Note: the PDK is modified. The flow below ran on ASAP7 with modified .lib files, in which the cells' delays, pin capacitances and power were randomly rescaled. The results are therefore not those of the original ASAP7. The other PDK files (.lef, .gds, wire RC) are unchanged.

[config.mk]
export PLATFORM = asap7
export DESIGN_NAME = frame_stamper_flat
export DESIGN_NICKNAME = d
export VERILOG_FILES = /design/src/rtl/frame_stamper_if.sv /design/src/rtl/frame_stamper.sv /design/src/flat_wrapper.sv
export SDC_FILE = /design/constraint.sdc
export NUM_CORES = 1
export LEC_CHECK = 0
export BUFFER_PORTS_ARGS = -buffer_cell BUFx2_ASAP7_75t_R
export CAP_MARGIN = 10
export CORE_UTILIZATION = 50
export CORNER = TC
export DETAILED_ROUTE_END_ITERATION = 8
export GPL_ROUTABILITY_DRIVEN = 0
export GPL_TIMING_DRIVEN = 0
export PLACE_DENSITY = 0.7
export RECOVER_POWER = 100
export SLEW_MARGIN = 15
export SYNTH_ARGS = -nofsm -noshare
export SYNTH_HDL_FRONTEND = slang
export SYNTH_SLANG_ARGS = --single-unit
export TC_NLDM_LIB_FILES = /design/modified/asap7sc7p5t_AO_RVT_TT_nldm_211120.lib /design/modified/asap7sc7p5t_INVBUF_RVT_TT_nldm_220122.lib /design/modified/asap7sc7p5t_OA_RVT_TT_nldm_211120.lib /design/modified/asap7sc7p5t_SIMPLE_RVT_TT_nldm_211120.lib /design/modified/asap7sc7p5t_SEQ_RVT_TT_nldm_220123.lib
[constraint.sdc]
# times in ps, capacitances in fF
create_clock -name clk -period 470 [get_ports clk]
set_input_delay 0 -clock clk [delete_from_list [all_inputs] [get_ports clk]]
set_output_delay 0 -clock clk [all_outputs]
set_load 1 [all_outputs]
[src/rtl/frame_stamper_if.sv]
// rtl/frame_stamper_if.sv - frame stamper request, BRAM write and transmitter handshake bundle
//
// Signals:
//   trigger      frame request
//   payload      32-bit payload word, captured on accepted trigger
//   tx_busy      transmitter busy
//   bram_wr_en   BRAM write enable
//   bram_wr_addr BRAM byte write address
//   bram_wr_data BRAM write data
//   start        transmitter start pulse
//   busy         stamper not idle
//   done         frame-complete pulse
//   timeout      sticky transmitter no-response flag
//   drop_cnt     saturating count of ignored triggers
// Modports: master = stamper side, slave = environment side.

interface frame_stamper_if;
    logic        trigger;
    logic [31:0] payload;
    logic        tx_busy;
    logic        bram_wr_en;
    logic [9:0]  bram_wr_addr;
    logic [7:0]  bram_wr_data;
    logic        start;
    logic        busy;
    logic        done;
    logic        timeout;
    logic [7:0]  drop_cnt;

    modport master (
        input  trigger, payload, tx_busy,
        output bram_wr_en, bram_wr_addr, bram_wr_data,
        output start, busy, done, timeout, drop_cnt
    );

    modport slave (
        output trigger, payload, tx_busy,
        input  bram_wr_en, bram_wr_addr, bram_wr_data,
        input  start, busy, done, timeout, drop_cnt
    );
endinterface

[src/rtl/frame_stamper.sv]
// rtl/frame_stamper.sv - patches IPv4 ID, header checksum and payload word into the TX frame template, then starts the transmitter
//
// Ports:
//   clk     system clock
//   rst_n   asynchronous active-low reset
//   clk_en  clock-enable strobe; every register advances only when high
//   fs      frame_stamper_if.master (trigger/payload/tx_busy in; BRAM write port, start, busy, done, timeout, drop_cnt out)
// Optional feature macro: FRAME_STAMPER_AUTO_TRIG_EN
//   defined   - internal 21-bit period counter adds a trigger on each wrap; payload comes from an internal frame counter
//   undefined - only fs.trigger starts frames and fs.payload is used

module frame_stamper #(
    parameter logic [9:0]  IPID_ADDR    = 10'h01A,
    parameter logic [9:0]  CSUM_ADDR    = 10'h020,
    parameter logic [9:0]  PAYLOAD_ADDR = 10'h038,
    parameter logic [15:0] CSUM_BASE    = 16'hB861,
    parameter int          BUSY_TIMEOUT = 255
) (
    input logic             clk,
    input logic             rst_n,
    input logic             clk_en,
    frame_stamper_if.master fs
);

    typedef enum logic [2:0] {
        S_IDLE,
        S_CALC,
        S_WRITE,
        S_START,
        S_WAIT_HI,
        S_WAIT_LO
    } state_t;

    // Terminal value of the wait counter: WAIT_HI gives up after BUSY_TIMEOUT enabled cycles.
    localparam logic [7:0] TO_LAST = 8'(BUSY_TIMEOUT - 1);

    state_t      state;
    logic [15:0] ip_id;
    logic [15:0] csum;
    logic [31:0] payload_q;
    logic [2:0]  k;
    logic [7:0]  to_cnt;

    logic [16:0] csum_sum;
    logic [15:0] csum_fold;
    logic [2:0]  nxt_idx;
    logic [9:0]  nxt_addr;
    logic [7:0]  nxt_data;
    logic        trig_in;
    logic [31:0] payload_src;
    logic        accept;

`ifdef FRAME_STAMPER_AUTO_TRIG_EN
    logic [20:0] period_cnt;
    logic [31:0] frame_cnt;

    always_ff @(posedge clk or negedge rst_n) begin
        if (!rst_n) begin
            period_cnt <= '0;
        end else if (clk_en) begin
            period_cnt <= period_cnt + 21'd1;
        end
    end

    // The auto trigger fires on the cycle the period counter rolls over.
    assign trig_in     = fs.trigger | (period_cnt == '1);
    assign payload_src = frame_cnt;
`else
    assign trig_in     = fs.trigger;
    assign payload_src = fs.payload;
`endif

    assign accept = trig_in && (state == S_IDLE) && !fs.tx_busy;

    // Ones-complement add of the ID into the precomputed static sum, with end-around carry.
    assign csum_sum  = {1'b0, CSUM_BASE} + {1'b0, ip_id};
    assign csum_fold = csum_sum[15:0] + {15'd0, csum_sum[16]};

    // Address/data for the byte following the one currently on the write port.
    assign nxt_idx = k + 3'd1;

    always_comb begin
        nxt_addr = IPID_ADDR;
        nxt_data = ip_id[15:8];
        case (nxt_idx)
            3'd1: begin nxt_addr = IPID_ADDR + 10'd1;    nxt_data = ip_id[7:0];       end
            3'd2: begin nxt_addr = CSUM_ADDR;            nxt_data = csum[15:8];       end
            3'd3: begin nxt_addr = CSUM_ADDR + 10'd1;    nxt_data = csum[7:0];        end
            3'd4: begin nxt_addr = PAYLOAD_ADDR;         nxt_data = payload_q[31:24]; end
            3'd5: begin nxt_addr = PAYLOAD_ADDR + 10'd1; nxt_data = payload_q[23:16]; end
            3'd6: begin nxt_addr = PAYLOAD_ADDR + 10'd2; nxt_data = payload_q[15:8];  end
            3'd7: begin nxt_addr = PAYLOAD_ADDR + 10'd3; nxt_data = payload_q[7:0];   end
            default: ;
        endcase
    end

    always_ff @(posedge clk or negedge rst_n) begin
        if (!rst_n) begin
            state           <= S_IDLE;
            ip_id           <= '0;
            csum            <= '0;
            payload_q       <= '0;
            k               <= '0;
            to_cnt          <= '0;
            fs.bram_wr_en   <= 1'b0;
            fs.bram_wr_addr <= '0;
            fs.bram_wr_data <= '0;
            fs.start        <= 1'b0;
            fs.busy         <= 1'b0;
            fs.done         <= 1'b0;
            fs.timeout      <= 1'b0;
            fs.drop_cnt     <= '0;
`ifdef FRAME_STAMPER_AUTO_TRIG_EN
            frame_cnt       <= '0;
`endif
        end else if (clk_en) begin
            fs.done <= 1'b0;

            if (trig_in && !accept && (fs.drop_cnt != 8'hFF)) begin
                fs.drop_cnt <= fs.drop_cnt + 8'd1;
            end

            case (state)
                S_IDLE: begin
                    if (accept) begin
                        payload_q <= payload_src;
                        fs.busy   <= 1'b1;
                        state     <= S_CALC;
`ifdef FRAME_STAMPER_AUTO_TRIG_EN
                        frame_cnt <= frame_cnt + 32'd1;
`endif
                    end
                end

                // First byte only needs ip_id, so it goes out together with the checksum register load.
                S_CALC: begin
                    csum            <= ~csum_fold;
                    k               <= 3'd0;
                    fs.bram_wr_en   <= 1'b1;
                    fs.bram_wr_addr <= IPID_ADDR;
                    fs.bram_wr_data <= ip_id[15:8];
                    state           <= S_WRITE;
                end

                S_WRITE: begin
                    if (k == 3'd7) begin
                        fs.bram_wr_en <= 1'b0;
                        state         <= S_START;
                    end else begin
                        k               <= nxt_idx;
                        fs.bram_wr_addr <= nxt_addr;
                        fs.bram_wr_data <= nxt_data;
                    end
                end

                // One idle cycle after the last write, then a single-cycle start pulse.
                S_START: begin
                    if (!fs.start) begin
                        fs.start <= 1'b1;
                    end else begin
                        fs.start <= 1'b0;
                        to_cnt   <= '0;
                        state    <= S_WAIT_HI;
                    end
                end

                S_WAIT_HI: begin
                    if (fs.tx_busy) begin
                        state <= S_WAIT_LO;
                    end else if (to_cnt == TO_LAST) begin
                        fs.timeout <= 1'b1;
                        ip_id      <= ip_id + 16'd1;
                        fs.busy    <= 1'b0;
                        state      <= S_IDLE;
                    end else begin
                        to_cnt <= to_cnt + 8'd1;
                    end
                end

                S_WAIT_LO: begin
                    if (!fs.tx_busy) begin
                        fs.done <= 1'b1;
                        ip_id   <= ip_id + 16'd1;
                        fs.busy <= 1'b0;
                        state   <= S_IDLE;
                    end
                end

                default: begin
                    state <= S_IDLE;
                end
            endcase
        end
    end

endmodule
[src/flat_wrapper.sv]
// flat-port wrapper written by rule: the top's interface ports become plain ports
module frame_stamper_flat 
#(
    parameter logic [9:0]  IPID_ADDR    = 10'h01A,
    parameter logic [9:0]  CSUM_ADDR    = 10'h020,
    parameter logic [9:0]  PAYLOAD_ADDR = 10'h038,
    parameter logic [15:0] CSUM_BASE    = 16'hB861,
    parameter int          BUSY_TIMEOUT = 255
)
  (clk, rst_n, clk_en, fs_trigger, fs_payload, fs_tx_busy, fs_bram_wr_en, fs_bram_wr_addr, fs_bram_wr_data, fs_start, fs_busy, fs_done, fs_timeout, fs_drop_cnt);
  frame_stamper_if fs_i ();
  input logic clk;
  input logic rst_n;
  input logic clk_en;
  input wire logic [$bits(fs_i.trigger)-1:0] fs_trigger;
  input wire logic [$bits(fs_i.payload)-1:0] fs_payload;
  input wire logic [$bits(fs_i.tx_busy)-1:0] fs_tx_busy;
  output wire logic [$bits(fs_i.bram_wr_en)-1:0] fs_bram_wr_en;
  output wire logic [$bits(fs_i.bram_wr_addr)-1:0] fs_bram_wr_addr;
  output wire logic [$bits(fs_i.bram_wr_data)-1:0] fs_bram_wr_data;
  output wire logic [$bits(fs_i.start)-1:0] fs_start;
  output wire logic [$bits(fs_i.busy)-1:0] fs_busy;
  output wire logic [$bits(fs_i.done)-1:0] fs_done;
  output wire logic [$bits(fs_i.timeout)-1:0] fs_timeout;
  output wire logic [$bits(fs_i.drop_cnt)-1:0] fs_drop_cnt;
  assign fs_i.trigger = fs_trigger;
  assign fs_i.payload = fs_payload;
  assign fs_i.tx_busy = fs_tx_busy;
  assign fs_bram_wr_en = fs_i.bram_wr_en;
  assign fs_bram_wr_addr = fs_i.bram_wr_addr;
  assign fs_bram_wr_data = fs_i.bram_wr_data;
  assign fs_start = fs_i.start;
  assign fs_busy = fs_i.busy;
  assign fs_done = fs_i.done;
  assign fs_timeout = fs_i.timeout;
  assign fs_drop_cnt = fs_i.drop_cnt;
  frame_stamper #(.IPID_ADDR(IPID_ADDR), .CSUM_ADDR(CSUM_ADDR), .PAYLOAD_ADDR(PAYLOAD_ADDR), .CSUM_BASE(CSUM_BASE), .BUSY_TIMEOUT(BUSY_TIMEOUT)) u_core (.clk(clk), .rst_n(rst_n), .clk_en(clk_en), .fs(fs_i));
endmodule
[asap7_excerpts/config.mk]
# From asap7/config.mk (excerpt)
# The design's config.mk overrides what is set with ?=.
export DONT_USE_CELLS          = *x1p*_ASAP7* *xp*_ASAP7*
export DONT_USE_CELLS          += SDF* ICG*
export MIN_ROUTING_LAYER       ?= M2
export MIN_CLK_ROUTING_LAYER   ?= M4
export MAX_ROUTING_LAYER       ?= M7
[asap7_excerpts/tech.lef]
# From asap7/lef/asap7_tech_1x_201209.lef (excerpt)
LAYER M1
  TYPE ROUTING ;
  DIRECTION VERTICAL ;
  PITCH 0.036 ;
  WIDTH 0.018 ;
END M1
LAYER M2
  TYPE ROUTING ;
  DIRECTION HORIZONTAL ;
  WIDTH 0.018 ;
  PITCH 0.045 0.036 ;
END M2
LAYER M3
  TYPE ROUTING ;
  DIRECTION VERTICAL ;
  PITCH 0.036 ;
  WIDTH 0.018 ;
END M3
LAYER M4
  TYPE ROUTING ;
  DIRECTION HORIZONTAL ;
  PITCH 0.048 ;
  WIDTH 0.024 ;
END M4
LAYER M5
  TYPE ROUTING ;
  DIRECTION VERTICAL ;
  PITCH 0.048 ;
  WIDTH 0.024 ;
END M5
LAYER M6
  TYPE ROUTING ;
  DIRECTION HORIZONTAL ;
  PITCH 0.064 ;
  WIDTH 0.032 ;
END M6
LAYER M7
  TYPE ROUTING ;
  DIRECTION VERTICAL ;
  PITCH 0.064 ;
  WIDTH 0.032 ;
  TYPE ROUTING ;
  DIRECTION VERTICAL ;
END M7
# From asap7/lef/asap7sc7p5t_28_R_1x_220121a.lef (excerpt)
SITE asap7sc7p5t
  CLASS CORE ;
  SIZE 0.054 BY 0.270 ;
END asap7sc7p5t
[asap7_excerpts/setRC.tcl]
# From asap7/setRC.tcl (excerpt)
# Resistance in kohm and capacitance in fF, per um of wire. Final timing uses extracted values instead.
set_layer_rc -layer M2 -resistance 4.62311E-02 -capacitance 1.84542E-01
set_layer_rc -layer M3 -resistance 3.63251E-02 -capacitance 1.53955E-01
set_layer_rc -layer M4 -resistance 2.03083E-02 -capacitance 1.89434E-01
set_layer_rc -layer M5 -resistance 1.93005E-02 -capacitance 1.71593E-01
set_layer_rc -layer M6 -resistance 1.18619E-02 -capacitance 1.76146E-01
set_layer_rc -layer M7 -resistance 1.25311E-02 -capacitance 1.47030E-01
set_wire_rc -signal -resistance 3.23151E-02 -capacitance 1.73323E-01
set_wire_rc -clock -resistance 5.13971E-02 -capacitance 1.44549E-01
[asap7_excerpts/modified/cells.lib]
/* modified .lib: these are not the original PDK's values */
/* Excerpt of the modified library that the flow read. Cells: for some kinds of gate, the type with
   the most instances after synthesis of run 1. Some cells of the worst setup path after synthesis
   of run 1 are included. Delay tables are given for some arcs of that path, cut to the rows and
   columns near its slews and loads. Where several tables fit an arc's edges, the slowest sets its
   delay; tables that set no delay on this path are left out. Further tables are examples, with
   their first few index points only. Units and nominal conditions, the same in each file, are given
   once. Everything else is left out. */
/* /design/modified/asap7sc7p5t_AO_RVT_TT_nldm_211120.lib (modified) */
library (asap7sc7p5t_AO_RVT_TT_nldm_211120) {
  delay_model : table_lookup;
  capacitive_load_unit (1,ff);
  leakage_power_unit : "1pW";
  time_unit : "1ps";
  voltage_unit : "1V";
  nom_voltage : 0.7;
  lu_table_template (delay_template_7x7_x1) {
    variable_1 : input_net_transition;
    variable_2 : total_output_net_capacitance;
  }
  power_lut_template (power_template_7x7_x1) {
    variable_1 : input_transition_time;
    variable_2 : total_output_net_capacitance;
  }
  cell (AO21x1_ASAP7_75t_R) {
    area : 0.08748;
    leakage_power () {
      value : 83.7198;
    }
    pin (Y) {
      direction : output;
      function : "(A1 * A2) + (B)";
      timing () {
        related_pin : "A2";
        timing_sense : positive_unate;
        timing_type : combinational;
        cell_fall (delay_template_7x7_x1) {
          index_1 ("20, 40, 80");
          index_2 ("1.44, 2.88");
          values ( \
            "26.8774, 32.1993", \
            "32.0455, 37.5526", \
            "39.149, 44.7301" \
          );
        }
      }
      internal_power () {
        related_pin : "B";
        when : "(!A1 * !A2)";
        rise_power (power_template_7x7_x1) {
          index_1 ("5, 10, 20");
          index_2 ("0.72, 1.44, 2.88");
          values ( \
            "0.152619, 0.15874, 0.163752", \
            "0.146337, 0.152113, 0.157309", \
            "0.140182, 0.14505, 0.151607" \
          );
        }
      }
    }
    pin (A1) {
      direction : input;
      capacitance : 0.644989;
      rise_capacitance : 0.644989;
      fall_capacitance : 0.635076;
    }
    pin (A2) {
      direction : input;
      capacitance : 0.661223;
      rise_capacitance : 0.661223;
      fall_capacitance : 0.660748;
    }
    pin (B) {
      direction : input;
      capacitance : 0.662055;
      rise_capacitance : 0.654832;
      fall_capacitance : 0.662055;
    }
  }
}
/* /design/modified/asap7sc7p5t_INVBUF_RVT_TT_nldm_220122.lib (modified) */
library (asap7sc7p5t_INVBUF_RVT_TT_nldm_211120) {
  lu_table_template (delay_template_7x7_x1) {
    variable_1 : input_net_transition;
    variable_2 : total_output_net_capacitance;
  }
  cell (BUFx2_ASAP7_75t_R) {
    area : 0.0729;
    leakage_power () {
      value : 129.605;
    }
    pin (Y) {
      direction : output;
      function : "A";
    }
    pin (A) {
      direction : input;
      capacitance : 0.443452;
      rise_capacitance : 0.443452;
      fall_capacitance : 0.443411;
    }
  }
  cell (BUFx6f_ASAP7_75t_R) {
    area : 0.1458;
    pin (Y) {
      direction : output;
      function : "A";
      timing () {
        related_pin : "A";
        timing_sense : positive_unate;
        timing_type : combinational;
        cell_fall (delay_template_7x7_x1) {
          index_1 ("10, 20");
          index_2 ("5.76, 11.52");
          values ( \
            "20.933, 24.8888", \
            "24.6528, 28.609" \
          );
        }
      }
    }
    pin (A) {
      direction : input;
      capacitance : 0.998382;
      rise_capacitance : 0.997403;
      fall_capacitance : 0.998382;
    }
  }
  cell (INVx1_ASAP7_75t_R) {
    area : 0.04374;
    leakage_power () {
      value : 29.1605;
    }
    pin (Y) {
      direction : output;
      function : "!A";
      timing () {
        related_pin : "A";
        timing_sense : negative_unate;
        timing_type : combinational;
        cell_rise (delay_template_7x7_x1) {
          index_1 ("5, 10, 20");
          index_2 ("0.72, 1.44");
          values ( \
            "7.32158, 10.4317", \
            "9.22132, 12.3129", \
            "12.2888, 16.1847" \
          );
        }
      }
    }
    pin (A) {
      direction : input;
      capacitance : 0.477345;
      rise_capacitance : 0.477345;
      fall_capacitance : 0.477128;
    }
  }
}
/* /design/modified/asap7sc7p5t_OA_RVT_TT_nldm_211120.lib (modified) */
library (asap7sc7p5t_OA_RVT_TT_nldm_211120) {
  lu_table_template (delay_template_7x7_x1) {
    variable_1 : input_net_transition;
    variable_2 : total_output_net_capacitance;
  }
  cell (OAI21x1_ASAP7_75t_R) {
    area : 0.11664;
    leakage_power () {
      value : 72.8442;
    }
    pin (Y) {
      direction : output;
      function : "(!A1 * !A2) + (!B)";
      timing () {
        related_pin : "A1";
        timing_sense : negative_unate;
        timing_type : combinational;
        cell_rise (delay_template_7x7_x1) {
          index_1 ("5, 10");
          index_2 ("0.72, 1.44");
          values ( \
            "13.9477, 17.7949", \
            "15.9956, 19.8815" \
          );
        }
      }
    }
    pin (A1) {
      direction : input;
      capacitance : 0.856548;
      rise_capacitance : 0.856548;
      fall_capacitance : 0.844729;
    }
    pin (A2) {
      direction : input;
      capacitance : 0.733423;
      rise_capacitance : 0.733423;
      fall_capacitance : 0.733365;
    }
    pin (B) {
      direction : input;
      capacitance : 0.963031;
      rise_capacitance : 0.961384;
      fall_capacitance : 0.963031;
    }
  }
}
/* /design/modified/asap7sc7p5t_SIMPLE_RVT_TT_nldm_211120.lib (modified) */
library (asap7sc7p5t_SIMPLE_RVT_TT_nldm_211120) {
  lu_table_template (delay_template_7x7_x1) {
    variable_1 : input_net_transition;
    variable_2 : total_output_net_capacitance;
  }
  power_lut_template (power_template_7x7_x1) {
    variable_1 : input_transition_time;
    variable_2 : total_output_net_capacitance;
  }
  cell (AND2x2_ASAP7_75t_R) {
    area : 0.08748;
    leakage_power () {
      value : 134.807;
    }
    pin (Y) {
      direction : output;
      function : "(A * B)";
      timing () {
        related_pin : "A";
        timing_sense : positive_unate;
        timing_type : combinational;
        cell_rise (delay_template_7x7_x1) {
          index_1 ("5, 10");
          index_2 ("1.44, 2.88, 5.76");
          values ( \
            "24.9194, 29.5145, 37.4981", \
            "26.4728, 31.054, 39.0684" \
          );
        }
      }
    }
    pin (A) {
      direction : input;
      capacitance : 0.497826;
      rise_capacitance : 0.497826;
      fall_capacitance : 0.484206;
    }
    pin (B) {
      direction : input;
      capacitance : 0.542112;
      rise_capacitance : 0.541806;
      fall_capacitance : 0.542112;
    }
  }
  cell (NAND2x1_ASAP7_75t_R) {
    area : 0.08748;
    leakage_power () {
      value : 81.1996;
    }
    pin (Y) {
      direction : output;
      function : "(!A) + (!B)";
      timing () {
        related_pin : "A";
        timing_sense : negative_unate;
        timing_type : combinational;
        cell_rise (delay_template_7x7_x1) {
          index_1 ("5, 10");
          index_2 ("0.72, 1.44, 2.88");
          values ( \
            "10.2733, 13.2079, 18.9316", \
            "11.9716, 15.0025, 20.707" \
          );
        }
      }
    }
    pin (A) {
      direction : input;
      capacitance : 0.861459;
      rise_capacitance : 0.861459;
      fall_capacitance : 0.829955;
    }
    pin (B) {
      direction : input;
      capacitance : 0.861588;
      rise_capacitance : 0.860293;
      fall_capacitance : 0.861588;
    }
  }
  cell (NOR2x1_ASAP7_75t_R) {
    area : 0.08748;
    leakage_power () {
      value : 68.1121;
    }
    pin (Y) {
      direction : output;
      function : "(!A * !B)";
      internal_power () {
        related_pin : "B";
        rise_power (power_template_7x7_x1) {
          index_1 ("5, 10, 20");
          index_2 ("0.72, 1.44, 2.88");
          values ( \
            "0.339841, 0.346501, 0.351287", \
            "0.329066, 0.339315, 0.342158", \
            "0.321669, 0.32713, 0.333197" \
          );
        }
      }
    }
    pin (A) {
      direction : input;
      capacitance : 1.16158;
      rise_capacitance : 1.11794;
      fall_capacitance : 1.16158;
    }
    pin (B) {
      direction : input;
      capacitance : 1.17993;
      rise_capacitance : 1.17993;
      fall_capacitance : 1.17706;
    }
  }
  cell (NOR3x2_ASAP7_75t_R) {
    area : 0.2916;
    pin (Y) {
      direction : output;
      function : "(!A * !B * !C)";
      timing () {
        related_pin : "C";
        timing_sense : negative_unate;
        timing_type : combinational;
        cell_rise (delay_template_7x7_x1) {
          index_1 ("20, 40, 80");
          index_2 ("2.88, 5.76, 11.52");
          values ( \
            "27.2201, 35.5171, 51.8944", \
            "32.1361, 41.2272, 57.9615", \
            "38.5155, 49.0806, 67.7464" \
          );
        }
      }
    }
    pin (A) {
      direction : input;
      capacitance : 3.08891;
      rise_capacitance : 3.08891;
      fall_capacitance : 3.07981;
    }
    pin (B) {
      direction : input;
      capacitance : 3.0208;
      rise_capacitance : 2.90258;
      fall_capacitance : 3.0208;
    }
    pin (C) {
      direction : input;
      capacitance : 2.78664;
      rise_capacitance : 2.65546;
      fall_capacitance : 2.78664;
    }
  }
  cell (OR3x1_ASAP7_75t_R) {
    area : 0.08748;
    leakage_power () {
      value : 58.284;
    }
    pin (Y) {
      direction : output;
      function : "(A) + (B) + (C)";
    }
    pin (A) {
      direction : input;
      capacitance : 0.556018;
      rise_capacitance : 0.556018;
      fall_capacitance : 0.554047;
    }
    pin (B) {
      direction : input;
      capacitance : 0.519878;
      rise_capacitance : 0.509238;
      fall_capacitance : 0.519878;
    }
    pin (C) {
      direction : input;
      capacitance : 0.520147;
      rise_capacitance : 0.508515;
      fall_capacitance : 0.520147;
    }
  }
  cell (OR5x2_ASAP7_75t_R) {
    area : 0.13122;
    pin (Y) {
      direction : output;
      function : "(A) + (B) + (C) + (D) + (E)";
      timing () {
        related_pin : "E";
        timing_sense : positive_unate;
        timing_type : combinational;
        cell_fall (delay_template_7x7_x1) {
          index_1 ("10, 20, 40");
          index_2 ("1.44, 2.88, 5.76");
          values ( \
            "64.2254, 70.0986, 79.2982", \
            "66.377, 72.2588, 81.4229", \
            "69.9687, 75.8553, 85.0359" \
          );
        }
      }
    }
    pin (A) {
      direction : input;
      capacitance : 0.486079;
      rise_capacitance : 0.486079;
      fall_capacitance : 0.484063;
    }
    pin (B) {
      direction : input;
      capacitance : 0.441309;
      rise_capacitance : 0.430418;
      fall_capacitance : 0.441309;
    }
    pin (C) {
      direction : input;
      capacitance : 0.439576;
      rise_capacitance : 0.428492;
      fall_capacitance : 0.439576;
    }
    pin (D) {
      direction : input;
      capacitance : 0.441003;
      rise_capacitance : 0.429165;
      fall_capacitance : 0.441003;
    }
    pin (E) {
      direction : input;
      capacitance : 0.475821;
      rise_capacitance : 0.463141;
      fall_capacitance : 0.475821;
    }
  }
  cell (TIEHIx1_ASAP7_75t_R) {
    area : 0.04374;
    leakage_power () {
      value : 0.543636;
    }
    pin (H) {
      direction : output;
      function : "1";
    }
  }
  cell (XNOR2x1_ASAP7_75t_R) {
    area : 0.17496;
    pin (Y) {
      direction : output;
      function : "(A * B) + (!A * !B)";
      timing () {
        related_pin : "B";
        timing_sense : positive_unate;
        timing_type : combinational;
        when : "A";
        cell_rise (delay_template_7x7_x1) {
          index_1 ("10, 20, 40");
          index_2 ("0.72, 1.44");
          values ( \
            "23.7928, 26.2032", \
            "26.4814, 28.8347", \
            "30.8115, 33.268" \
          );
        }
      }
    }
    pin (A) {
      direction : input;
      capacitance : 1.56515;
      rise_capacitance : 1.53095;
      fall_capacitance : 1.56515;
    }
    pin (B) {
      direction : input;
      capacitance : 1.56184;
      rise_capacitance : 1.5506;
      fall_capacitance : 1.56184;
    }
  }
  cell (XNOR2x2_ASAP7_75t_R) {
    area : 0.16038;
    leakage_power () {
      value : 141.922;
    }
    pin (Y) {
      direction : output;
      function : "(A * B) + (!A * !B)";
    }
    pin (A) {
      direction : input;
      capacitance : 1.00183;
      rise_capacitance : 0.997445;
      fall_capacitance : 1.00183;
    }
    pin (B) {
      direction : input;
      capacitance : 0.968558;
      rise_capacitance : 0.968558;
      fall_capacitance : 0.860843;
    }
  }
}
/* /design/modified/asap7sc7p5t_SEQ_RVT_TT_nldm_220123.lib (modified) */
library (asap7sc7p5t_SEQ_RVT_TT_nldm_220123) {
  lu_table_template (delay_template_7x7) {
    variable_1 : input_net_transition;
    variable_2 : total_output_net_capacitance;
  }
  power_lut_template (passive_power_template_7x1) {
    variable_1 : input_transition_time;
  }
  cell (DFFASRHQNx1_ASAP7_75t_R) {
    area : 0.37908;
    leakage_power () {
      value : 219.302;
    }
    pin (QN) {
      direction : output;
      function : "IQN";
      timing () {
        related_pin : "CLK";
        timing_sense : non_unate;
        timing_type : rising_edge;
        cell_fall (delay_template_7x7) {
          index_1 ("5, 10");
          index_2 ("1.44, 2.88");
          values ( \
            "99.9888, 115.612", \
            "102.956, 118.586" \
          );
        }
      }
    }
    pin (CLK) {
      direction : input;
      capacitance : 0.462899;
      rise_capacitance : 0.462899;
      fall_capacitance : 0.461096;
      internal_power () {
        when : "(!D * !RESETN * !SETN * !QN)";
        rise_power (passive_power_template_7x1) {
          index_1 ("5, 10");
          values ( \
            "0.296386, 0.29316" \
          );
        }
      }
    }
    pin (D) {
      direction : input;
      capacitance : 0.561679;
      rise_capacitance : 0.561679;
      fall_capacitance : 0.558755;
    }
    pin (RESETN) {
      direction : input;
      capacitance : 0.73979;
      rise_capacitance : 0.73979;
      fall_capacitance : 0.737324;
    }
    pin (SETN) {
      direction : input;
      capacitance : 1.07945;
      rise_capacitance : 1.07724;
      fall_capacitance : 1.07945;
    }
    ff (IQN,IQNN) {
      clear : "!SETN";
      clocked_on : "CLK";
      next_state : "!D";
      preset : "!RESETN";
    }
  }
}
(results with the modified .lib)
==> After elaboration in Yosys (flattened, before gate mapping) <==
Index checks and enable logic that the tools add are counted.
{ "op_classes": {"addsub": 6, "eq_ne": 24, "mux": 33, "bitwise": 2, "reduce_logical": 22} }
{ "ops": {"columns": ["op", "count"], "rows": [
  ["$pmux W8 S7", 1],
  ["$mux W16", 3],
  ["$pmux W6 S7", 1],
  ["$mux W8", 4],
  ["$pmux W16 S2", 1],
  ["$pmux W8 S2", 2],
  ["$eq A3 B3 Y1 const B", 7],
  ["$mux W3", 7],
  ["$pmux W10 S2", 1],
  ["$pmux W3 S6", 1],
  ["$add A16 B16 Y17 const A", 1],
  ["$add A16 B1 Y16", 1],
  ["$add A16 B1 Y16 const B", 1],
  ["$add A8 B1 Y8 const B", 2],
  ["$not A16 Y16", 1],
  ["$eq A3 B2 Y1 const B", 4],
  ["$reduce_and A6 Y1", 2],
  ["$mux W10", 1],
  ["$reduce_and A5 Y1", 2],
  ["$reduce_and A3 Y1", 3],
  ["$eq A8 B8 Y1 const B", 1],
  ["$mux W1", 8],
  ["$ne A2 B1 Y1 const B", 4],
  ["$ne A2 B2 Y1 const B", 4],
  ["15 further kinds", 24]
]} }
{ "word_totals": {"ff_bits": 109, "in_bits": 37, "elab_cells": 101} }

==> Longest topological paths before layout <==
Gate-level depths: netlist of run 1.
{ "depth": {"word_depth": 7, "ltp_mapped": 9, "depth_no_buf": 6} }

==> Worst setup path before layout of run 1 <==
No wires, ideal clock.
{ "synth_path": {"path_kind": "reg-to-reg", "startpoint": "reg u_core.to_cnt[1]", "endpoint": "reg u_core.ip_id[14]", "arrival_ps": 437.5, "path_stages_with_launch": 8, "setup_ps": 48.6, "setup_slack_ps": -16.1, "t_required_ps": 421.4, "synth_period_minus_slack_ps": 486.1, "path_cell_list": "DFFASRHQNx1 > OR5x1 > OR4x2 > AO21x1 > BUFx6f > OR5x2 > NOR3x2 > XNOR2x1"} }
{ "synth_via": {"elab_chain_cells": 3} }
{ "synth_lines": {"columns": ["element", "line_no", "source"], "rows": [
  ["from (decl)", "frame_stamper.sv:42", "logic [7:0] to_cnt;"],
  ["from (signal assigned)", "frame_stamper.sv:176", "to_cnt <= to_cnt + 8'd1;"],
  ["$eq A8 B8 Y1", "frame_stamper.sv:170", "end else if (to_cnt == TO_LAST) begin"],
  ["$ne A2 B1 Y1 (no source line)", null, null],
  ["$reduce_and A5 Y1 (no source line)", null, null],
  ["to (signal assigned)", "frame_stamper.sv:172", "ip_id <= ip_id + 16'd1;"],
  ["to (signal assigned)", "frame_stamper.sv:183", "ip_id <= ip_id + 16'd1;"],
  ["to (decl)", "frame_stamper.sv:38", "logic [15:0] ip_id;"]
]} }
Every way passes these cells.
A chain may end at the register's enable or synchronous reset.

==> Worst setup path after layout of run 1 <==
{ "layout_path": {"startpoint": "reg u_core.to_cnt[2]", "endpoint": "reg u_core.ip_id[9]"} }
Same word-level chain as after synthesis.

==> Cells and area after synthesis of run 1, for the excerpt's cell types <==
{ "synth_cell_usage": {"columns": ["cell_type", "count", "total_area_um2"], "rows": [
  ["DFFASRHQNx1", 102, 38.666],
  ["AO21x1", 76, 6.648],
  ["NOR2x1", 56, 4.899],
  ["INVx1", 45, 1.968],
  ["BUFx2", 44, 3.208],
  ["AND2x2", 30, 2.624],
  ["OR3x1", 29, 2.537],
  ["NAND2x1", 24, 2.100],
  ["XNOR2x2", 21, 3.368],
  ["OAI21x1", 19, 2.216],
  ["NOR3x2", 1, 0.292],
  ["XNOR2x1", 1, 0.175],
  ["BUFx6f", 1, 0.146],
  ["OR5x2", 1, 0.131],
  ["TIEHIx1", 1, 0.044],
  ["types not in the excerpt (28)", 152, 18.852],
  ["all cells", 603, 87.874]
]} }

==> Cell delays on the worst setup path before layout of run 1 <==
No wires, ideal clock.
{ "synth_launch": {"path_kind": "reg-to-reg", "launch_clock_arrival_ps": 0.0} }
{ "synth_path_arcs": {"columns": ["cell_type", "pins", "edges", "input_slew_ps", "fanout", "load_cap_fF", "cell_delay_ps", "out_arrival_ps"], "rows": [
  ["DFFASRHQNx1", "CLK -> QN", "rise -> fall", 0.0, 4, 2.71, 110.8, 110.8],
  ["OR5x1", "C -> Y", "fall -> fall", 63.5, 3, 1.54, 66.6, 177.4],
  ["OR4x2", "D -> Y", "fall -> fall", 25.9, 5, 4.40, 65.5, 242.9],
  ["AO21x1", "A2 -> Y", "fall -> fall", 32.0, 2, 1.53, 30.3, 273.2],
  ["BUFx6f", "A -> Y", "fall -> fall", 15.8, 10, 7.21, 24.1, 297.3],
  ["OR5x2", "E -> Y", "fall -> fall", 13.6, 4, 4.67, 76.6, 373.9],
  ["NOR3x2", "C -> Y", "fall -> rise", 36.3, 2, 3.71, 33.8, 407.7],
  ["XNOR2x1", "B -> Y", "rise -> rise", 37.8, 1, 0.56, 29.8, 437.5]
]} }
{ "synth_capture": {"arrival_ps": 437.5, "t_required_ps": 421.4, "setup_slack_ps": -16.1} }

(results with the modified .lib)
==> impl_metrics.csv, run 1 <==
group,metric,value,unit
global_routing,grt_pass1_wl,3.30,mm
run_status,status,"complete, no violations",
layout,num_antenna_cells,0,
worst_setup_path,r2r_slack,13,ps
logic_synthesis,synth_area_per_cell,0.146,um^2
placement,portBuffers,61,
timing,worst_slack,12.8,ps
placement,dp_hpwl,1.45,mm
worst_setup_path,crit_chain,"OR5x1 > OR4x2 > AO21x2 > OR4x2 > BUFx2 > OR3x1 > XNOR2x2",
timing,fin_crit_sh,97.3,%
global_routing,grt_max_degree,38,
route,wl,2.10,mm
floorplanning,fp.coreArea,171,um^2
worst_setup_path,startpoint,"u_core.to_cnt[2]",
route,drt_iter0_markers,166,
layout,ff_latch_area,38.7,um^2
layout,final_area,115,um^2
timing,finClkSkew,5.65,ps
layout,stdcell_count,1051,
layout,drive_gt1_share,44.9,%
worst_setup_path,reg2regPathDepth,7,
placement,pre_cts_slack,-40.3,ps
power,cellPowerDensity,12600,nW/um^2
logic_synthesis,synth_seq_area_share,44.0,%
clocking,cts_root_buf,"BUFx4",
worst_setup_path,cp.arrival,501,ps
job,drv_cap,0,
clocking,worstSkewPairLatency,70,ps
worst_setup_path,worstPathRequired,514,ps
timing,fmax,2.19,GHz
timing,slew_violations,0,
timing,setup_viol,0,
worst_hold_path,hold_path.class,"input port to flop",
timing,slew_headroom,40.5,%
route,first_pass_iters,5,
layout,num-nets-final,987,
route,drc,0,
floorplanning,die_w,15.3,um
floorplanning,die_h,15.3,um
worst_setup_path,startpoint_type,"flop",
layout,syn_to_final_growth,30.5,%
logic_synthesis,postSynthCellCount,603,
clocking,cts_buffers,9,
route,antenna_left,0,
power,ir_drop,0.00407,V
timing,worst_pin_slew,190,ps
logic_synthesis,yosys_warnings,1,
worst_setup_path,endpoint_kind,"flop",
clocking,cts_tree,"done",
logic_synthesis,ys_types,43,
floorplanning,rows,48,
floorplanning,die_area,233,um^2
logic_synthesis,yosys.area.top_type,"DFFASRHQNx1",
worst_hold_path,worstHoldPathCells,6,
logic_synthesis,synthFlopType,"DFFASRHQNx1",
worst_setup_path,cpMaxStageDelayCell,"DFFASRHQNx1",
worst_hold_path,min_to,"u_core.payload_q[17]",
global_routing,grt_usage,11.1,%
logic_synthesis,synth_area_leaders,"DFFASRHQNx1 44%, AO21x1 7.6%, NOR2x1 5.6%, XNOR2x2 3.8%, BUFx2 3.7%",
worst_setup_path,regToRegStartpoint,"u_core.to_cnt[2]",
timing,post-route-min-period,457,ps
worst_setup_path,worstSetupPathType,"flop to flop",
worst_setup_path,worstPathMaxFanout,6,
placement,dp_cells,867,
global_routing,grt_pass1_vias,6710,
worst_setup_path,rr_endpoint,"u_core.ip_id[9]",
placement,dpl_cell_area,100,um^2
clocking,clkTransAtPathRegs,33,ps
timing,hold_violations,0,
logic_synthesis,async_flop_share,100,%
timing,setup_tns,0,ps
clocking,htree_levels,3,
floorplanning,start_util,51.3,%
floorplanning,num_io_pins,68,
logic_synthesis,ys_ff_latch,102,
logic_synthesis,synth.most_common_cell,"DFFASRHQNx1",
layout,multi_input_area,43.2,um^2
clocking,clkSinkCount,102,
power,power.leakage,66.7,nW
clocking,cts.path.max_buffers,2,
route,wire_per_inst,2.00,um
logic_synthesis,synth_area,87.9,um^2
worst_hold_path,worstHoldStart,"fs_payload[17]",
worst_setup_path,cp_common_cell,"OR4x2",
layout,n_fill_cell,906,
route,vias_per_cell,6.82,
logic_synthesis,synth_common_cells,"102 x DFFASRHQNx1, 76 x AO21x1, 56 x NOR2x1",
worst_setup_path,max_stage_delay,119,ps
logic_synthesis,synth_top_cell_area_share,44.0,%
global_routing,grt.overflow.total,0,
route,vias,7166,
worst max path at each step:
stage,end,depth (start not counted)
3_3_place_gp,u_core.ip_id[14],7
2_1_floorplan,u_core.ip_id[14],7
6_report,u_core.ip_id[9],7
5_1_grt,u_core.to_cnt[2],8
4_1_cts,u_core.ip_id[13],7
3_5_place_dp,u_core.ip_id[14],7
cells by family (layout without fill, tap and decap cells):
kind of cell / count (synthesis) / count (layout) / share of synthesized area (%)
AND/OR/NAND/NOR: 202 / 202 / 21.9
buffers and inverters: 97 / 344 / 6.79
other: 2 / 107 / 0.0996
XOR/XNOR: 32 / 32 / 5.86
AO/OA/AOI/OAI: 168 / 168 / 21.3
flip-flops: 102 / 102 / 44.0
metal layers:
layer	share of wire [%]	track usage, %	wire, um
M7	0	0	0
M6	0	0	0
M5	2.4	2.09	50
M4	9.5	2.80	199
M3	54	24.8	1130
M2	35	23.9	726
sequential cells by signal (all words and copies together), names as in the netlist:
name / flops
u_core.payload_q: 32
u_core.csum: 16
u_core.ip_id: 16
u_core.fs.bram_wr_data: 8
u_core.fs.drop_cnt: 8
u_core.to_cnt: 8
u_core.fs.bram_wr_addr: 4
u_core.state: 3
u_core.k: 2
u_core.fs.bram_wr_en: 1
u_core.fs.busy: 1
u_core.fs.done: 1
u_core.fs.start: 1
u_core.fs.timeout: 1
timing repair:
action,4_1_cts,5_1_grt
setup endpoints to repair,14,11
setup buffers,10,5
gates resized for setup,2,2
hold endpoints to repair,143,4
hold buffers,149,4
pin swaps,6,4
final cells by class:
type | instances | share of cell area [%]
Sequential cell | 102 | 33.7
Tie cell | 107 | 4.08
Buffer | 52 | 3.53
Multi-Input combinational cell | 402 | 37.7
Timing Repair Buffer | 231 | 14.9
Clock buffer | 9 | 0.801
Clock inverter | 7 | 1.17
Tap cell | 96 | 2.44
Inverter | 45 | 1.72
worst max-delay path, delay by kind of cell (launching register included):
| family | cells | cell delay [ps] |
|---|---|---|
| xor+xnor | 1 | 36 |
| compound gates | 1 | 31 |
| buf+inv | 1 | 32 |
| simple gates | 4 | 210 |
| flops | 1 | 119 |
metrics by stage:
stage	power (mW)	hold slack, ps	util, %
after floorplan	1.13	-36.4	-
after global placement	1.24	19.4	58.2
after detailed placement	1.25	0.954	58.5
after CTS	1.43	0.0938	66.7
after global routing	1.49	0.0328	66.9
final	1.44	3.94	66.9
report_power, final:
part / internal (mW) / total [mW] / switching (mW) / leakage, nW
Combinational: 0.462 / 0.798 / 0.335 / 51.3
Sequential: 0.437 / 0.517 / 0.0800 / 13.8
Clock: 0.0387 / 0.130 / 0.0912 / 1.51
placed cells by master, fill, tap and decap left out, drive strengths merged, types with 9 or more instances in the layout:
master       n
OR2         12
INV         49
TIEHI      102
OR4         12
AO21        76
NOR2        57
OA211       14
NAND2       25
OA21        17
OA22         9
DFFASRHQN  102
XNOR2       22
OR3         29
AND3        15
XOR2        10
OAI21       19
AND2        30
BUF        292
No activity file was read; power rests on OpenSTA's default activity.
==> run 2, diff against run 1 <==
- ABC_AREA: not set -> 1
- PLACE_DENSITY: 0.7 -> 0.69
(results with the modified .lib)
==> run 2 against run 1 <==
  * Fmax up 2.1%
  * Sequential power up 1%
  * Worst setup slack better by 9.6 ps
  * Largest cell class unchanged
  * Synthesized area up 5.7%
  * Highest routed layer is now M6
  * Largest power group unchanged
  * Die area up 4.9%
  * Routed wire length up 0.71%
==> impl_metrics.csv, run 2 <==
group,metric,value,unit
clocking,worstSkewPairLatency,73,ps
timing,worst_pin_slew,238,ps
worst_setup_path,regToRegStartpoint,"u_core.state[2]",
worst_setup_path,max_stage_delay,124,ps
logic_synthesis,yosys.area.top_type,"DFFASRHQNx1",
run_status,status,"complete, no violations",
logic_synthesis,synth_common_cells,"125 x INVx1, 102 x DFFASRHQNx1, 74 x AO21x1",
logic_synthesis,ys_ff_latch,102,
placement,pre_cts_slack,-2.91,ps
clocking,cts_tree,"done",
clocking,clkSinkCount,102,
worst_hold_path,min_to,"u_core.payload_q[4]",
layout,n_fill_cell,920,
clocking,htree_levels,3,
logic_synthesis,synthFlopType,"DFFASRHQNx1",
worst_setup_path,cp_common_cell,"BUFx2",
worst_hold_path,worstHoldPathCells,6,
power,total_power,1.48,mW
worst_setup_path,worstPathRequired,515,ps
worst_setup_path,cpMaxStageDelayCell,"DFFASRHQNx1",
clocking,cts_resized,0,
route,drt_iter0_markers,176,
layout,regMostFlops,"u_core.payload_q",
timing,post-route-min-period,448,ps
timing,rsz0062_at_grt,"no",
worst_setup_path,worstSetupPathType,"flop to flop",
floorplanning,die_area,244,um^2
timing,worst_slack,22.3,ps
power,cellPowerDensity,12300,nW/um^2
job,drv_cap,0,
worst_setup_path,r2r_slack,22,ps
route,vias,7213,
global_routing,grt_usage,10.8,%
timing,slew_violations,0,
placement,dpl_cell_area,106,um^2
clocking,clkTransAtPathRegs,34,ps
floorplanning,die_h,15.6,um
layout,syn_to_final_growth,30.0,%
worst_hold_path,worstHoldStart,"fs_payload[4]",
logic_synthesis,synth_top_cell_area_share,41.6,%
route,wire_per_inst,1.82,um
layout,drive_gt1_share,38.1,%
global_routing,grt_pass1_wl,3.38,mm
placement,dp_hpwl,1.45,mm
timing,finClkSkew,6.05,ps
placement,portBuffers,61,
route,vias_per_cell,6.20,
route,first_pass_iters,4,
layout,num_antenna_cells,0,
worst_setup_path,worstPathMaxFanout,10,
worst_setup_path,rr_endpoint,"u_core.fs.bram_wr_data[3]",
timing,slew_headroom,25.7,%
worst_hold_path,hold_path.class,"input port to flop",
power,ir_drop,0.00380,V
logic_synthesis,synth_area_leaders,"DFFASRHQNx1 42%, AO21x1 7.0%, NAND2x1 5.9%, INVx1 5.9%, XOR2x2 4.5%",
timing,hold_violations,0,
logic_synthesis,synth_area,92.9,um^2
clocking,cts_root_buf,"BUFx4",
route,drc,0,
worst_setup_path,cp.arrival,493,ps
global_routing,grt_max_degree,48,
layout,largest_reg_flops,32,
worst_setup_path,reg2regPathDepth,10,
logic_synthesis,async_flop_share,100,%
global_routing,grt_pass1_vias,7151,
logic_synthesis,yosys_warnings,1,
layout,top_regs,"u_core.payload_q x32, u_core.csum x16, u_core.ip_id x16",
route,antenna_left,0,
logic_synthesis,synth.most_common_cell,"INVx1",
timing,fin_crit_sh,95.2,%
floorplanning,rows,50,
clocking,cts.path.max_buffers,2,
layout,final_cell_mix,"257 x BUFx2, 130 x INVx1, 102 x DFFASRHQNx1, 102 x TIEHIx1, 74 x AO21x1",
logic_synthesis,synth_area_per_cell,0.134,um^2
floorplanning,num_io_pins,68,
logic_synthesis,postSynthCellCount,692,
worst_setup_path,endpoint_kind,"flop",
floorplanning,fp.coreArea,183,um^2
layout,final_area,121,um^2
timing,setup_viol,0,
clocking,cts_buffers,9,
worst_setup_path,startpoint_type,"flop",
logic_synthesis,synth_seq_area_share,41.6,%
global_routing,grt.overflow.total,0,
worst_setup_path,crit_chain,"INVx2 > OR3x1 > INVx1 > NAND2x2 > AO21x1 > BUFx2 > INVx3 > BUFx2 > OA21x2 > AO22x1",
route,wl,2.12,mm
logic_synthesis,ys_types,40,
layout,num-nets-final,1095,
layout,final_common_cell,"BUFx2",
power,power.leakage,68.3,nW
timing,fmax,2.23,GHz
floorplanning,start_util,50.8,%
floorplanning,die_w,15.6,um
run 2: changes by cell type after synthesis, sizes merged, moves of 10 or more:
cell   before  now
NAND2      25   79
OR4        12    2
XNOR2      22    0
OAI21      19   29
INV        45  149
OA211      14    0
NAND3       5   16
BUF        52   29
XOR2       10   31
run 2: cells by family (layout without fill, tap and decap cells):
kind of cell              Yosys count  count (layout)  synth area share (%)
buffers and inverters             178             444                  10.4
DFF                               102             102                  41.6
xor gates and xnor gates           31              31                  5.43
and+or+nand+nor                   220             220                  24.2
AOI/OAI and AO/OA                 159             159                  18.3
other                               2             107                0.0942
run 2: how the worst max path moves through the flow:
| stage | from | to | cells past startpoint | slack (ps) |
|---|---|---|---|---|
| after floorplan | u_core.ip_id[2] | u_core.csum[4] | 10 | 20 |
| after CTS | u_core.ip_id[0] | u_core.csum[12] | 12 | 6 |
| after detailed placement | u_core.ip_id[2] | u_core.csum[4] | 10 | -3 |
| after global placement | u_core.ip_id[2] | u_core.csum[4] | 10 | 1 |
| final | u_core.state[2] | u_core.fs.bram_wr_data[3] | 10 | 22 |
| after global routing | u_core.state[1] | u_core.ip_id[10] | 10 | 3 |
run 2: power breakdown:
part	total [mW]	switching, mW	internal (mW)
Sequential	0.522	0.0765	0.446
Combinational	0.822	0.386	0.436
Clock	0.137	0.0962	0.0406
run 2: timing repair:
action / CTS / global route
hold endpoints to repair: 149 / 0
pin swaps: 0 / 0
setup buffers: 1 / 10
setup endpoints to repair: 3 / 8
hold buffers: 176 / 0
run 2: cell type report:
class | instances | area, um^2 | area share (%)
tap | 100 | 2.92 | 2.41
buffer | 29 | 2.41 | 1.99
timing repair buffer | 250 | 18.4 | 15.2
inverter | 149 | 6.97 | 5.77
clock buffer | 9 | 0.919 | 0.761
sequential | 102 | 38.7 | 32.0
multi-input combinational | 410 | 44.2 | 36.6
tie | 107 | 4.68 | 3.88
clock inverter | 7 | 1.57 | 1.30
run 2: through the flow:
stage | cells | hold WS, ps | util, % | setup TNS (ps)
after floorplan | 797 | -36.4 | - | 0
after global placement | 958 | 19.4 | 57.3 | 0
after detailed placement | 960 | -4.85 | 57.7 | -2.91
after CTS | 1153 | 0.00682 | 66.1 | 0
after global routing | 1163 | 0.521 | 66.0 | 0
final | 1163 | 4.48 | 66.0 | 0
run 2: metal layers:
layer | routed length, um | GRT usage, % | vias to the layer above
M4 | 201 | 2.69 | 66
M5 | 67 | 2.34 | 2
M1 | - | - | 2783
M2 | 695 | 22.4 | 3903
M6 | 1 | 0 | 0
M7 | 0 | 0 | -
M3 | 1150 | 24.6 | 459
run 2: worst max-delay path: cells and delay by family, from the launching register on:
kind | cells | cell delay [ps]
buffers and inverters | 5 | 136
flip-flops | 1 | 124
AO/OA/AOI/OAI | 3 | 92
AND/OR/NAND/NOR | 2 | 66
